**src/rtl/fetch_pkg.sv**
```systemverilog
// Shared types and constants for the instruction-fetch front end.
package fetch_pkg;

  localparam int XLEN = 32;
  localparam logic [XLEN-1:0] PC_INCR = 32'd4;

  typedef enum logic [1:0] {
    IDLE    = 2'd0,
    WAIT    = 2'd1,
    DISCARD = 2'd2
  } fetch_state_e;

  typedef struct packed {
    logic [XLEN-1:0] pc;
    logic [XLEN-1:0] instr;
  } fetch_entry_t;

  function automatic logic [XLEN-1:0] align_word(input logic [XLEN-1:0] a);
    return {a[XLEN-1:2], 2'b00};
  endfunction

endpackage

```
**src/rtl/fetch_fifo.sv**
```systemverilog
// Synchronous show-ahead FIFO; head is registered, so a push into an empty
// FIFO becomes visible the following cycle. Flush wins over push and pop.
module fetch_fifo #(
  parameter int DEPTH = 4,
  parameter int WIDTH = 64
) (
  input  logic                     clk,
  input  logic                     rst,
  input  logic                     push,
  input  logic [WIDTH-1:0]         push_dat,
  input  logic                     pop,
  input  logic                     flush,
  output logic [WIDTH-1:0]         head_dat,
  output logic                     full,
  output logic                     empty,
  output logic [$clog2(DEPTH):0]   count
);

  localparam int AW = $clog2(DEPTH);

  logic [WIDTH-1:0] mem_q [DEPTH];
  logic [AW-1:0]    wr_ptr_q, rd_ptr_q;
  logic [AW:0]      count_q;
  logic             do_push, do_pop;

  assign full     = (count_q == (AW+1)'(DEPTH));
  assign empty    = (count_q == '0);
  assign count    = count_q;
  assign head_dat = mem_q[rd_ptr_q];
  assign do_push  = push & ~full;
  assign do_pop   = pop & ~empty;

  always_ff @(posedge clk) begin
    if (rst || flush) begin
      wr_ptr_q <= '0;
      rd_ptr_q <= '0;
      count_q  <= '0;
    end else begin
      // Pointers are AW bits wide, so they wrap modulo DEPTH on their own.
      if (do_push) wr_ptr_q <= wr_ptr_q + AW'(1);
      if (do_pop)  rd_ptr_q <= rd_ptr_q + AW'(1);
      case ({do_push, do_pop})
        2'b10:   count_q <= count_q + (AW+1)'(1);
        2'b01:   count_q <= count_q - (AW+1)'(1);
        default: count_q <= count_q;
      endcase
    end
  end

  always_ff @(posedge clk) begin
    if (do_push && !(rst || flush)) mem_q[wr_ptr_q] <= push_dat;
  end

endmodule

```
**src/rtl/fetch_prefetch.sv**
```systemverilog
// Fetch front end: one outstanding request to a variable-latency memory,
// words buffered in a show-ahead FIFO; redirect flushes and restarts fetch.
module fetch_prefetch
  import fetch_pkg::*;
#(
  parameter int          DEPTH    = 4,
  parameter logic [31:0] RESET_PC = 32'h0000_0000
) (
  input  logic        clk,
  input  logic        rst,
  output logic        mem_req,
  output logic [31:0] mem_addr,
  input  logic        mem_ack,
  input  logic [31:0] mem_rdata,
  output logic        instr_valid,
  output logic [31:0] instr_out,
  output logic [31:0] instr_pc,
  input  logic        instr_ready,
  input  logic        redirect,
  input  logic [31:0] redirect_pc
);

  localparam int CW = $clog2(DEPTH) + 1;

  fetch_state_e   state_q, state_d;
  logic [31:0]    fetch_pc_q, fetch_pc_d;
  logic [31:0]    req_addr_q, req_addr_d;
  logic [31:0]    rpc;
  logic [CW-1:0]  count;
  logic           full, empty;
  logic           push, pop, flush;
  logic           room_after;
  fetch_entry_t   head, push_ent;

  assign rpc  = align_word(redirect_pc);
  assign pop  = instr_valid & instr_ready;
  // A same-cycle pop always leaves room; otherwise the push must not fill the FIFO.
  assign room_after = pop || (int'(count) < DEPTH - 1);
  assign push_ent = '{pc: req_addr_q, instr: mem_rdata};

  always_ff @(posedge clk) begin
    if (rst) begin
      state_q    <= IDLE;
      fetch_pc_q <= RESET_PC;
      req_addr_q <= RESET_PC;
    end else begin
      state_q    <= state_d;
      fetch_pc_q <= fetch_pc_d;
      req_addr_q <= req_addr_d;
    end
  end

  always_comb begin
    state_d    = state_q;
    fetch_pc_d = fetch_pc_q;
    req_addr_d = req_addr_q;
    case (state_q)
      IDLE: begin
        if (redirect) begin
          fetch_pc_d = rpc;
          req_addr_d = rpc;
          state_d    = WAIT;
        end else if (!full) begin
          req_addr_d = fetch_pc_q;
          state_d    = WAIT;
        end
      end
      WAIT: begin
        if (redirect) begin
          fetch_pc_d = rpc;
          if (mem_ack) begin
            req_addr_d = rpc;
            state_d    = WAIT;
          end else begin
            state_d    = DISCARD;
          end
        end else if (mem_ack) begin
          fetch_pc_d = fetch_pc_q + PC_INCR;
          if (room_after) req_addr_d = fetch_pc_q + PC_INCR;
          else            state_d    = IDLE;
        end
      end
      DISCARD: begin
        // The stale request stays on the bus until the memory retires it.
        if (redirect) fetch_pc_d = rpc;
        if (mem_ack) begin
          req_addr_d = redirect ? rpc : fetch_pc_q;
          state_d    = WAIT;
        end
      end
      default: state_d = IDLE;
    endcase
  end

  always_comb begin
    mem_req = (state_q == WAIT) || (state_q == DISCARD);
    push    = (state_q == WAIT) && mem_ack && !redirect;
    flush   = redirect;
  end

  assign mem_addr = req_addr_q;

  fetch_fifo #(
    .DEPTH (DEPTH),
    .WIDTH (2 * XLEN)
  ) u_fifo (
    .clk      (clk),
    .rst      (rst),
    .push     (push),
    .push_dat (push_ent),
    .pop      (pop),
    .flush    (flush),
    .head_dat (head),
    .full     (full),
    .empty    (empty),
    .count    (count)
  );

  assign instr_valid = ~empty;
  assign instr_out   = empty ? 32'd0 : head.instr;
  assign instr_pc    = empty ? 32'd0 : head.pc;

endmodule

```
**config.mk**
```make
export PLATFORM = asap7
export DESIGN_NAME = fetch_prefetch
export DESIGN_NICKNAME = d
export VERILOG_FILES = /design/src/rtl/fetch_pkg.sv /design/src/rtl/fetch_fifo.sv /design/src/rtl/fetch_prefetch.sv
export SDC_FILE = /design/constraint.sdc
export NUM_CORES = 1
export LEC_CHECK = 0
export BUFFER_PORTS_ARGS = -buffer_cell BUFx2_ASAP7_75t_R
export CORE_ASPECT_RATIO = 0.9
export CORE_MARGIN = 0.5
export CORE_UTILIZATION = 40
export CORNER = BC
export DETAILED_ROUTE_END_ITERATION = 10
export REMOVE_ABC_BUFFERS = 1
export SLEW_MARGIN = 20
export SYNTH_ARGS = -nofsm -noshare
export SYNTH_HDL_FRONTEND = slang
export SYNTH_HIERARCHICAL = 1
export SYNTH_MINIMUM_KEEP_SIZE = 0
export SYNTH_SLANG_ARGS = --single-unit
```
**constraint.sdc**
```tcl
# times in ps, capacitances in fF
create_clock -name clk -period 655 [get_ports clk]
set_input_delay 0 -clock clk [delete_from_list [all_inputs] [get_ports clk]]
set_output_delay 0 -clock clk [all_outputs]
set_load 1 [all_outputs]
```
======== Word level (Yosys, flattened, before mapping) ========
Memory sizes are Yosys's and may differ from the RTL's. A register that Yosys moved wholly into a read port is not among the register bits.
Cells that the tools add are included.
word-level totals
  register bits after elaboration ......... 73
  memories ................................ 1
  input bits .............................. 69
  output and inout bits ................... 98
  word-level logic and storage cells ...... 73
  bits in writable memories ............... 256
memories
  name          depth  bits a word  rd ports  clocked after memory_dff  wr ports  line              text
  u_fifo.mem_q  4      64           1         1                         1         fetch_fifo.sv:21  logic [WIDTH-1:0] mem_q [DEPTH];
cells by class
  order comparisons ....................... 1
  mux-type cells .......................... 27
  reductions and logical operators ........ 17
  add/sub/neg operators ................... 5
  bitwise operators ....................... 5
  eq/ne operators ......................... 11
operators by type and width
  kind                                                                          count
  32-bit two-way mux                                                            12
  32-bit case mux with 3 select lines                                           1
  32-bit case mux with 2 select lines                                           1
  32-bit by 3-bit adder with 32-bit output, second input constant               1
  2-bit two-way mux                                                             9
  3-bit inequality test, second input constant                                  4
  2-bit case mux with 3 select lines                                            1
  3-bit case mux with 2 select lines                                            1
  5-bit AND reduction                                                           1
  2-bit by 1-bit adder with 2-bit output, second input constant                 2
  2-bit by 1-bit == test with 1-bit output, second input constant               2
  2-bit == test, second input constant                                          2
  2-bit inequality test, second input constant                                  2
  4-bit AND reduction                                                           1
  2-bit nonzero test                                                            2
  3-bit by 1-bit adder with 3-bit output, second input constant                 1
  1-bit AND                                                                     3
  3-bit == test, second input constant                                          1
  1-bit logical AND                                                             3
  3-bit zero test                                                               1
  1-bit logical OR                                                              3
  3-bit by 2-bit less-than comparator with 1-bit output, second input constant  1
  3-bit nonzero test                                                            1
  3-bit by 1-bit subtractor with 3-bit output, second input constant            1
  6 further kinds                                                               9

======== Longest topological paths before layout ========
Gate-level depths: netlist of the first run.
  word-level depth ........................ 8
  depth in mapped cells ................... 10
  gate-level depth less buffers ........... 7

======== By module ========
Netlist of the first run, hierarchy kept.
modules (own cells, without submodules)
  module          cells each  instances  seq. area each (um^2)  area each (um^2)
  fetch_fifo      1458        1          77.274                 179.801
  fetch_prefetch  554         1          19.246                 68.118

======== Worst setup path after synthesis of the first run ========
No wires, ideal clock.
  path type ............................... register to register
  start ................................... register state_q[0]
  end ..................................... memory u_fifo.mem_q[0][37]
  required time ........................... 639.9 ps
  library setup time ...................... 15.1 ps
  path slack .............................. 413.4 ps
  arrival ................................. 226.5 ps
  period minus slack after synthesis ...... 241.6 ps
  path buffers ............................ 4
  cell stages (with the launch flop) ...... 11
  path through ............................ DFFHQNx1 > BUFx2 > INVx1 > AND4x1 > BUFx2 > NAND2x1 > AOI21x1 > BUFx6f > BUFx3 > AO21x1 > OA21x2
between the ends
  cells in the longest elaborated chain, start to end .. 7
ends and longest elaborated chain
  what                                      line                  text
  start: declaration                        fetch_prefetch.sv:25  fetch_state_e state_q, state_d;
  start signal: assignment                  fetch_prefetch.sv:47  state_q <= state_d;
  2-bit by 1-bit == test with 1-bit output  fetch_prefetch.sv:97  push = (state_q == WAIT) && mem_ack && !redirect;
  1-bit logical AND (2 in series)           fetch_prefetch.sv:97
  net push                                  fetch_prefetch.sv:31  logic push, pop, flush;
  1-bit AND                                 fetch_fifo.sv:30      assign do_push = push & ~full;
  1-bit logical AND                         fetch_fifo.sv:51      if (do_push && !(rst || flush)) mem_q[wr_ptr_q] <= push_dat;
  1-bit two-way mux                         fetch_fifo.sv:51
  1-bit two-way mux (not written as such)   fetch_fifo.sv:51
  end: declaration                          fetch_fifo.sv:21
The timed path passes the listed nets, and every way through them passes these cells.

======== Worst setup path after layout of the first run ========
  start ................................... register state_q[0]
  end ..................................... memory u_fifo.mem_q[2][45]
The elaborated chain is that of the path after synthesis.

==> impl_results.md, run 1 <==
* Core area at ~600 µm²
* Final-report setup violation count at 0
* Unrepaired setup endpoints after global routing: no
* Total number of vias at between 15000 and 20000
* Post-Syn Area at 248 µm²
* ANT nets after route at 0
* Post-Route WL at ~5800 µm
* Post-CTS Setup Bufs at 0
* Area occupied by multi-input gates at ~130 µm²
* CTS tree: built
* Top_reg_cell synth: DFFHQNx1
* Fmax at around 2200 MHz
* FF+latch area at ~97 µm²
* Maximum clock path buffer count at 3
* LEAKAGE at approximately 180 nW
* Routed wire per std cell at 2.21 µm
* Initial Utilization at between 40 and 50%
* Max-slew violations at 0
* Compound-Gate Fraction of Synth Area at ~29%
* Peak VDD IR at roughly 3.2 mV
* Final Util at between 40% and 50%
* Post-Syn Instances at a little over 2000
* Worst-path clk slew at ~15 ps
* DR WL M4 at around 440 µm
* Die width at between 20 and 30 µm
* Sequential share of the synthesized area at 38.9%
* Drt initial violations at roughly 500
* I/O pin total at around 170
* Largest cells by area after synthesis: DFFHQNx1 39%, AO21x1 10%, NOR2x1 5.3%
* Tot GR Track Use at between 10% and 20%
* First-pass GRT wire length at ~8900 µm
* Cts bufs inserted at 19
* Drc violations at 0
* Full die area at 671 µm²
* Maxcap violations at 0
* Clk_skew at roughly 7.3 ps
* Area grow syn2layout at 15.3%
* # resized after CTS at 0
* Crit path buf inv count at 2
* Pwr Total at about 0.0018 W
* CP Data Required Time at between 700 and 800 ps
* Share of cells above drive strength 1 at a little under two fifths
* GPL Wtd Cong at roughly 0.56
* Worst-Skew Late Latency at about 68 ps
* Worst min-delay path class: primary input to register
* Final worst path period need at ~460 ps
* Arr. time, crit path at 522 ps
* Nets at ~2500
* Slew of the pin with the lowest slew margin at approximately 250 ps
* CP max FO at between 60 and 70
* DR WL M3 at around 2800 µm
* Adder-cell share of the synthesized area at 0%
* Startpoint class of the critical path: register
* H-tree Lvls at 1
* Die H at between 20 and 25 µm
* Syn. warnings at 33
* Ant diodes at 0
* Pre-Repair DR Iteration Count at 6
* Pin count of the biggest net entering global routing at 76
* Setup CP Type: register to register
* Vias in the first global route at roughly 17000
* Yosys reg bits at roughly 330
* Status: finished clean
* Clk sinks at ~330
* Via-to-Cell Ratio at about 7.1
* Distinct cells, synth at 41
* Synth area leader: DFFHQNx1
* Period utilization at 69.9%
* CP delay by family, top: simple AND/OR/NAND/NOR gates
* CP max stage delay at approximately 120 ps
* Crit path cell chain: INVx1 > AND4x1 > NAND2x1 > AO21x2 > BUFx3 > NOR2x2 > OA21x2
* HPWL after DPL at 3310 µm
* Fill cells at approximately 3200
* DRT M2 WL at between 2000 and 2500 µm
* Port bufs at 164
* Max-slew headroom at the worst pin at 20.8%
* Pwr dens at approximately 6200 nW/µm²
* Slowest stage cell, crit path: NOR2x2
* Top layer in use: M5
* Crit path capture type: register
* Xor-xnor portion of the synthesized cell area at 0.712%
* Row Count at 87
* Root Buffer: BUFx8
* Hold Violations, Final at 0
* Synth top area share at roughly two fifths
* Post-synthesis simple-gate area fraction at 20.9%
* Total grt overflow at 0
* Hold Buf Count CTS at 340
* Asr flop ratio synth at 0%
* Largest family of logic cells by synthesized area: compound AO/OA/AOI/OAI gates
* Syn_area_per_cell at 0.123 µm²
## cell type report
cell class | instances | area share [%]
Clock buffer | 30 | 2.63
Tap cell | 218 | 2.22
Sequential cell | 331 | 33.8
Clock inverter | 3 | 0.153
Inverter | 255 | 3.92
Multi-Input combinational cell | 1255 | 43.8
Timing Repair Buffer | 521 | 13.5
## final timing paths
path	from	endpoint	depth (start not counted)	slack, ps
hold / removal	instr_ready	state_q[0]	6	1
hold reg to reg	fetch_pc_q[1]	fetch_pc_q[1]	1	37
setup / recovery	state_q[0]	u_fifo/mem_q[2][45]	7	197
setup reg to reg	state_q[0]	u_fifo/mem_q[2][45]	7	197
## worst min-delay path: stages
cell and delay, ps:
BUFx2 10, BUFx2 15, INVx1 7, OA211x2 18, AO22x1 16, AOI211x1 12
## routing by layer
layer  up-vias  GRT usage [%]
M7           -              0
M6           0              0
M5           0           1.24
M4         124           1.83
M3         837           20.8
M2       10194           25.4
M1        7486              -
## flip-flops by register name, indices dropped and copies added, names as in the netlist, named ones only
name	cells
fetch_pc_q	32
mem_addr	32
state_q	2
u_fifo/count	3
u_fifo/mem_q	256
u_fifo/rd_ptr_q	2
u_fifo/wr_ptr_q	2
## power breakdown
| part | switching (W) | internal [W] |
|---|---|---|
| Combinational | 0.000132 | 0.000158 |
| Sequential | 0.0000335 | 0.000845 |
| Clock | 0.000284 | 0.000323 |
| Total | 0.000450 | 0.00133 |
## cell usage in the layout (no fill, tap or decap), drive strengths merged
master  synthesis  layout
AO22            2       2
OR4            22      22
XNOR2           8       8
AOI22           2       2
AO31            2       2
OA21           81      81
NAND2         109     109
AO32            1       1
AOI21          94      94
AOI211          7       7
OA31            9       9
BUF           171     551
AND2           82      82
OR3            91      91
XOR2            3       3
OR5            14      14
NOR3            9       9
AOI221         19      19
AO221           4       4
INV           255     258
AO33            2       2
DFFHQN        331     331
NOR2          152     152
OAI22           1       1
AND3           72      72
AO21          344     344
AND5            2       2
OR2            12      12
AND4            6       6
OAI21           7       7
OA22            1       1
OA211          97      97
## synthesized netlist by cell type (2+ instances only)
master and number:
INVx1 254, BUFx4f 7, OR2x2 12, AND5x1 2, OAI21x1 7, AOI221x1 19, AOI21x1 94, OA211x2 97
OA21x2 81, XOR2x2 3, AO21x1 293, BUFx3 26, NOR3x1 9, OR3x1 91, AND2x2 79, XNOR2x2 8
AND4x1 6, NOR2x1 151, AO33x2 2, AO22x1 2, AO221x1 4, OR4x1 22, NAND2x1 107, BUFx6f 8
AND3x1 72, AND2x4 3, AO31x2 2, OA31x2 9, DFFHQNx1 331, OR5x1 14, AO21x2 51, AOI22x1 2
NAND2x2 2, AOI211x1 7, BUFx2 123, BUFx12f 7
## per-stage QoR
stage | std cells | setup TNS, ps | setup slack [ps] | area, µm² | hold WS [ps]
floorplan | 1841 | -5680 | -70.9 | 233 | -5.27
global placement | 2239 | 0 | 206 | 253 | 19.1
detailed placement | 2239 | 0 | 203 | 253 | 19.1
CTS | 2612 | 0 | 199 | 286 | 0.0434
global route | 2613 | 0 | 180 | 286 | 0.319
finish | 2613 | 0 | 197 | 286 | 0.983
## cells by family (layout without fill, tap and decap cells)
group | Yosys count | count (layout)
xor+xnor | 11 | 11
simple gates | 571 | 571
flops | 331 | 331
buf+inv | 426 | 809
compound gates | 673 | 673
(Power assumes the default switching activity.)
==> run 2, diff against run 1 <==
Settings changed: ABC_AREA set to 1.
Clock period 655 ps to 380 ps, I/O delays scaled along.
==> impl_results.md, run 2 <==
* Status: finished clean (unchanged)
* Pre-Repair DR Iteration Count at 4 (was 6)
* Full die area at 676 µm² (was 671 µm²)
* Crit path cell chain: INVx3 > NOR2x2 > AND3x1 > OAI21x1 > NOR2x2 > NAND2x2 > NOR2x2 > BUFx24 > NAND2x1 > BUFx2 > OAI21x1 > BUFx2 (was INVx1 > AND4x1 > NAND2x1 > AO21x2 > BUFx3 > NOR2x2 > OA21x2)
* Maximum clock path buffer count at 3 (unchanged)
* Fmax at 2990 MHz (was 2180 MHz)
* CP Data Required Time at 439 ps (was 719 ps)
* Count leader, synth: NAND2x1 (was DFFHQNx1)
* Final Util at 47.4% (was 46.5%)
* Peak VDD IR at 5.62 mV (was 3.17 mV)
* H-tree Lvls at 1 (unchanged)
* Area grow syn2layout at 17.3% (was 15.3%)
* Post-Syn Area at 250 µm² (was 248 µm²)
* Ant diodes at 0 (unchanged)
* Worst slack at placement at 78.8 ps (was 203 ps)
* DR WL M3 at 2530 µm (was 2800 µm)
* Core area at 618 µm² (was 615 µm²)
* Placed Cells at 2297 (was 2239)
* Pin count of the biggest net entering global routing at 129 (was 76)
* Clk_skew at 6.49 ps (was 7.27 ps)
* Startpoint class of the critical path: register (unchanged)
* Post-Syn Instances at 2013 (was 2012)
* Slowest stage cell, crit path: DFFHQNx1 (was NOR2x2)
* Most used cell, CP: NOR2x2
* Drc violations at 0 (unchanged)
* Final worst slack at 45.1 ps (was 197 ps)
* Setup CP Type: register to register (unchanged)
* Yosys reg bits at 331 (unchanged)
* Arr. time, crit path at 394 ps (was 522 ps)
* # resized after CTS at 0 (unchanged)
* Worst min-delay path class: primary input to register (unchanged)
* Sequential share of the synthesized area at 38.6% (was 38.9%)
* Final Instance Count excl. Fillers at 2698 (was 2613)
* ANT nets after route at 0 (unchanged)
* Largest cells by area after synthesis: DFFHQNx1 39%, NAND2x1 13%, OAI21x1 13% (was DFFHQNx1 39%, AO21x1 10%, NOR2x1 5.3%)
* CP delay by family, top: simple AND/OR/NAND/NOR gates (unchanged)
* Syn. warnings at 33 (unchanged)
* Crit path capture type: register (unchanged)
* Unrepaired setup endpoints after global routing: no (unchanged)
* Final-report setup violation count at 0 (unchanged)
* Initial Utilization at 40.4% (was 40.3%)
* Share of cells above drive strength 1 at 30.3% (was 38.0%)
* Most frequent cells in the layout: 532 x BUFx2, 361 x NAND2x1, 329 x AO21x1, 329 x DFFHQNx1, 268 x OAI21x1 (was 509 x BUFx2, 329 x DFFHQNx1, 293 x AO21x1, 252 x INVx1, 151 x NOR2x1)
* HPWL after DPL at 3340 µm (was 3310 µm)
* Final worst path period need at 335 ps (was 458 ps)
* Top_reg_cell synth: DFFHQNx1 (unchanged)
* Total grt overflow at 0 (unchanged)
* Row Count at 87 (unchanged)
* Routed wire per std cell at 1.94 µm (was 2.21 µm)
* CP max FO at 44 (was 65)
* Post-Route WL at 5240 µm (was 5780 µm)
* Total number of vias at 17613 (was 18641)
* Die H at 24.7 µm (was 24.6 µm)
* Worst-path clk slew at 16 ps (was 15 ps)
* Pwr dens at 11000 nW/µm² (was 6220 nW/µm²)
* Cts bufs inserted at 19 (unchanged)
* Port bufs at 164 (unchanged)
* Drt initial violations at 243 (was 501)
* Die width at 27.3 µm (was 27.2 µm)
* DR WL M4 at 320 µm (was 439 µm)
* First-pass GRT wire length at 8300 µm (was 8870 µm)
* LEAKAGE at 190 nW (was 185 nW)
* Placed Instance Area at 258 µm² (was 253 µm²)
* CTS tree: built (unchanged)
* Distinct cells, synth at 34 (was 41)
* Max FFs per register at 256 (unchanged)
* Max-slew violations at 0 (unchanged)
* Period utilization at 88.1% (was 69.9%)
* Slew of the pin with the lowest slew margin at 208 ps (was 254 ps)
* I/O pin total at 167 (unchanged)
* Crit path buf inv count at 4 (was 2)
* Worst-Skew Late Latency at 68 ps (about the same)
* Syn_area_per_cell at 0.124 µm² (was 0.123 µm²)
* Root Buffer: BUFx8 (unchanged)
* Tot GR Track Use at 9.30% (was 10.2%)
* Synth top area share at 38.6% (was 38.9%)
* Grt peak-use layer: M2 (unchanged)
* M4 global-route usage at 1.49% (was 1.83%)
* Fin area at 293 µm² (was 286 µm²)
* Worst hold margin at 3.33 ps (was 0.983 ps)
* Commonest non-fill, non-tap cell in the layout: BUFx2 (unchanged)
* GPL Wtd Cong at 0.540 (was 0.560)
* Synth area leader: DFFHQNx1 (unchanged)
* M3 usage at 19.0% (was 20.8%)
* Via-to-Cell Ratio at 6.53 (was 7.13)
* CP max stage delay at 51 ps (was 117 ps)
* Asr flop ratio synth at 0% (unchanged)
* Clk sinks at 331 (unchanged)
* Hold Violations, Final at 0 (unchanged)
* DRT M2 WL at 2280 µm (was 2440 µm)
* Nets at 2537 (was 2452)
* Reg with most FFs: u_fifo/mem_q (unchanged)
* Max-slew headroom at the worst pin at 35.1% (was 20.8%)
* Maxcap violations at 0 (unchanged)
* Routing usage on M2 at 23.3% (was 25.4%)
* Vias in the first global route at 16776 (was 17026)
* Most frequent cells after synthesis: 361 x NAND2x1, 331 x DFFHQNx1, 329 x AO21x1 (was 331 x DFFHQNx1, 293 x AO21x1, 254 x INVx1)
==> run 2: changes by cell type in the layout (fill, tap and decap cells not counted), moves of 19 or more <==
cell,previous run,this run
OA211x2,97,4
OA21x2,81,18
AND3x1,72,14
OR3x1,90,0
AO21x1,293,329
NAND2x1,107,361
OR4x1,22,1
AO21x2,51,1
AOI221x1,19,0
BUFx2,509,532
OAI21x1,7,268
NOR2x1,151,62
==> run 2: final cells by class <==
cell class	count	area, µm²
fill	3250	325
multi-input combinational	1285	127
sequential	331	96.5
timing repair buffer	567	43.0
inverter	264	11.7
clock buffer	26	7.58
tap	218	6.36
clock inverter	7	0.831
==> run 2: worst min-delay path: cells and delay by family <==
| family | cells | cell delay, ps |
|---|---|---|
| buf+inv | 5 | 60 |
| compound gates | 1 | 23 |
==> run 2: final timing paths <==
path | from | to | slack (ps) | cells past startpoint
worst max-delay path | state_q[1] | u_fifo/mem_q[3][3] | 45 | 12
worst min-delay path | mem_ack | state_q[1] | 3 | 6
worst max register to register | state_q[1] | u_fifo/mem_q[3][3] | 45 | 12
worst min register to register | u_fifo/mem_q[3][37] | u_fifo/mem_q[3][37] | 34 | 1
==> run 2: per-stage QoR <==
stage	power, W	setup TNS, ps
after CTS	0.00323	0
after detailed placement	0.00210	0
after global placement	0.00210	0
after floorplan	0.00202	-49464
after global routing	0.00330	0
final	0.00321	0
==> run 2: power by group <==
group / leakage (nW) / switching [W] / internal [W]
sequential: 49.0 / 0.0000694 / 0.00147
clock: 8.06 / 0.000495 / 0.000580
combinational: 133 / 0.000299 / 0.000304
==> run 2: routing by layer <==
| layer | up-vias | share of wire [%] |
|---|---|---|
| M1 | 7307 | - |
| M2 | 9511 | 43 |
| M3 | 672 | 48 |
| M4 | 121 | 6.1 |
| M5 | 2 | 2.2 |
| M6 | 0 | 0 |
| M7 | - | 0 |
==> run 2: kinds of logic after synthesis <==
group	after synthesis	share of synthesized area, %
compound gates	710	29.3
xor+xnor	18	1.20
buf+inv	397	10.6
flops	331	38.6
simple gates	557	20.3
==> run 2: repair_timing <==
action	4_1_cts	5_1_grt
setup buffers	0	0
hold buffers	368	0
hold endpoints to repair	201	0
==> run 3, diff against run 2 <==
Settings changed: SYNTH_HIERARCHICAL 1 to not set, SYNTH_MINIMUM_KEEP_SIZE 0 to not set.
==> impl_results.md, run 3 <==
* Synth area leader: DFFHQNx1 (unchanged)
* Syn. warnings at 1 (was 33)
* ANT nets after route at 0 (unchanged)
* I/O pin total at 167 (unchanged)
* Die H at 24.1 µm (was 24.7 µm)
* Count leader, synth: AO21x1 (was NAND2x1)
* Commonest non-fill, non-tap cell in the layout: BUFx2 (unchanged)
* Hold Buf Count CTS at 334 (was 368)
* Final setup TNS at 0 ps (unchanged)
* Fin area at 281 µm² (was 293 µm²)
* CP Data Required Time at 439 ps (about the same)
* GPL Wtd Cong at 0.556 (was 0.540)
* Sequential share of the synthesized area at 40.7% (was 38.6%)
* Area grow syn2layout at 18.4% (was 17.3%)
* H-tree Lvls at 1 (unchanged)
* Max-slew violations at 0 (unchanged)
* Asr flop ratio synth at 0% (unchanged)
* Placed Instance Area at 249 µm² (was 258 µm²)
* Pin count of the biggest net entering global routing at 85 (was 129)
* Core area at 587 µm² (was 618 µm²)
* Top_reg_cell synth: DFFHQNx1 (unchanged)
* Reg with most FFs: u_fifo.mem_q (was u_fifo/mem_q)
* Initial Utilization at 40.4% (about the same)
* Clk_skew at 7.21 ps (was 6.49 ps)
* Period utilization at 85.7% (was 88.1%)
* First-pass GRT wire length at 8540 µm (was 8300 µm)
* Final-report setup violation count at 0 (unchanged)
* Total number of vias at 17783 (was 17613)
* Hold Violations, Final at 0 (unchanged)
* Post-Syn Instances at 1871 (was 2013)
* DR WL M3 at 2600 µm (was 2530 µm)
* CTS tree: built (unchanged)
* Worst-path clk slew at 14 ps (was 16 ps)
* Arr. time, crit path at 385 ps (was 394 ps)
* Row Count at 85 (was 87)
* Final Util at 47.9% (was 47.4%)
* Most frequent cells after synthesis: 393 x AO21x1, 331 x DFFHQNx1, 242 x NAND2x1 (was 361 x NAND2x1, 331 x DFFHQNx1, 329 x AO21x1)
* M4 global-route usage at 2.01% (was 1.49%)
* Startpoint class of the critical path: register (unchanged)
* Slew of the pin with the lowest slew margin at 234 ps (was 208 ps)
* Maxcap violations at 0 (unchanged)
* Total grt overflow at 0 (unchanged)
* M3 usage at 20.4% (was 19.0%)
* Worst slack at placement at 68.8 ps (was 78.8 ps)
* DR WL M4 at 409 µm (was 320 µm)
* Routed wire per std cell at 2.18 µm (was 1.94 µm)
* Post-Route WL at 5490 µm (was 5240 µm)
* Final worst slack at 54.2 ps (was 45.1 ps)
* Nets at 2364 (was 2537)
* Peak VDD IR at 5.21 mV (was 5.62 mV)
* Post-Syn Area at 237 µm² (was 250 µm²)
* Area occupied by multi-input gates at 122 µm² (was 127 µm²)
* Worst min-delay path class: primary input to register (unchanged)
* Final worst path period need at 326 ps (was 335 ps)
* DRT M2 WL at 2390 µm (was 2280 µm)
* Die width at 26.7 µm (was 27.3 µm)
* Fill cells at 3080 (was 3250)
* CP max FO at 23 (was 44)
* Drt initial violations at 312 (was 243)
* Unrepaired setup endpoints after global routing: no (unchanged)
* Fmax at 3070 MHz (was 2990 MHz)
* Max FFs per register at 256 (unchanged)
* Synth top area share at 40.7% (was 38.6%)
* Tot GR Track Use at 10.2% (was 9.30%)
* Final Instance Count excl. Fillers at 2519 (was 2698)
* Status: finished clean (unchanged)
* Vias in the first global route at 16821 (was 16776)
* Clk sinks at 331 (unchanged)
* # resized after CTS at 0 (unchanged)
* Cts bufs inserted at 19 (unchanged)
* Full die area at 643 µm² (was 676 µm²)
* Distinct cells, synth at 31 (was 34)
* Pre-Repair DR Iteration Count at 5 (was 4)
* Yosys reg bits at 331 (unchanged)
* Drc violations at 0 (unchanged)
* Ant diodes at 0 (unchanged)
* HPWL after DPL at 3390 µm (was 3340 µm)
* Pwr dens at 12000 nW/µm² (was 11000 nW/µm²)
* Grt peak-use layer: M2 (unchanged)
* Post-CTS Setup Bufs at 0 (unchanged)
* Placed Cells at 2152 (was 2297)
* Root Buffer: BUFx8 (unchanged)
* LEAKAGE at 175 nW (was 190 nW)
* Routing usage on M2 at 25.8% (was 23.3%)
* Crit path capture type: register (unchanged)
* Worst-Skew Late Latency at 68 ps (about the same)
* FF+latch area at 96.5 µm² (unchanged)
* Maximum clock path buffer count at 3 (unchanged)
* Largest cells by area after synthesis: DFFHQNx1 41%, AO21x1 14%, NAND2x1 8.9% (was DFFHQNx1 39%, NAND2x1 13%, OAI21x1 13%)
* Port bufs at 164 (unchanged)
* Via-to-Cell Ratio at 7.06 (was 6.53)
* Syn_area_per_cell at 0.127 µm² (was 0.124 µm²)
* Max-slew headroom at the worst pin at 26.9% (was 35.1%)
* Setup CP Type: register to register (unchanged)
* Share of cells above drive strength 1 at 34.0% (was 30.3%)
* Most frequent cells in the layout: 502 x BUFx2, 393 x AO21x1, 329 x DFFHQNx1, 242 x NAND2x1, 163 x INVx1 (was 532 x BUFx2, 361 x NAND2x1, 329 x AO21x1, 329 x DFFHQNx1, 268 x OAI21x1)
-- run 3: cell count changes after synthesis, sizes merged, moves of 5 or more --
cell,previous run,this run
OAI21,268,138
OA21,18,144
NAND2,367,245
INV,264,171
AOI21,80,146
AO21,330,393
AND2,87,25
BUF,133,140
AO22,2,7
NOR2,71,76
-- run 3: critical path, cell delays in order (launching register included) --
cell and delay (ps):
DFFHQNx1 52, INVx3 14, NAND2x2 27, NOR2x2 14, INVx2 15, NOR3x2 18
NAND2x2 18, NOR2x2 24, NAND2x2 58, BUFx6f 35, OAI21x1 9, BUFx2 14
-- run 3: where the power goes --
part / switching (W) / internal [W] / total, W
clock network: 0.000478 / 0.000570 / 0.00105
logic: 0.000297 / 0.000404 / 0.000701
registers: 0.000110 / 0.00152 / 0.00163
total: 0.000885 / 0.00250 / 0.00338
-- run 3: path summary, 6_finish.rpt --
path                 from             endpoint  slack, ps  cells after the start
min                   rst           state_q[1]          2                      5
max reg2reg    state_q[0]  u_fifo.mem_q[1][10]         54                     11
max            state_q[0]  u_fifo.mem_q[1][10]         54                     11
min reg2reg  mem_addr[16]  u_fifo.mem_q[1][48]         36                      1
-- run 3: area by class of cell --
class,count,area share [%]
Multi-Input combinational cell,1229,43.4
Sequential cell,331,34.3
Timing Repair Buffer,543,14.6
Clock buffer,30,2.74
Inverter,171,2.71
Tap cell,213,2.21
Clock inverter,2,0.0674
-- run 3: metal layers --
layer | vias up | part of all wire, %
M7 | - | 0
M1 | 7032 | -
M6 | 0 | 0
M5 | 2 | 1.7
M3 | 782 | 47
M2 | 9846 | 43
M4 | 121 | 7.5
-- run 3: cells by family (layout without fill, tap and decap cells) --
family                 count (synthesis)  count (layout)  synth area share, %
XOR/XNOR                              19              19                 1.28
AO/OA/AOI/OAI                        835             835                 35.5
flip-flops                           331             331                 40.7
AND/OR/NAND/NOR                      375             375                 14.5
buffers and inverters                311             746                 8.12
-- run 3: per-stage QoR --
stage,hold WS (ps),total power [W]
floorplan,-4.74,0.00219
global placement,19.7,0.00228
detailed placement,19.9,0.00228
CTS,0.739,0.00339
global route,0.740,0.00347
finish,2.12,0.00338
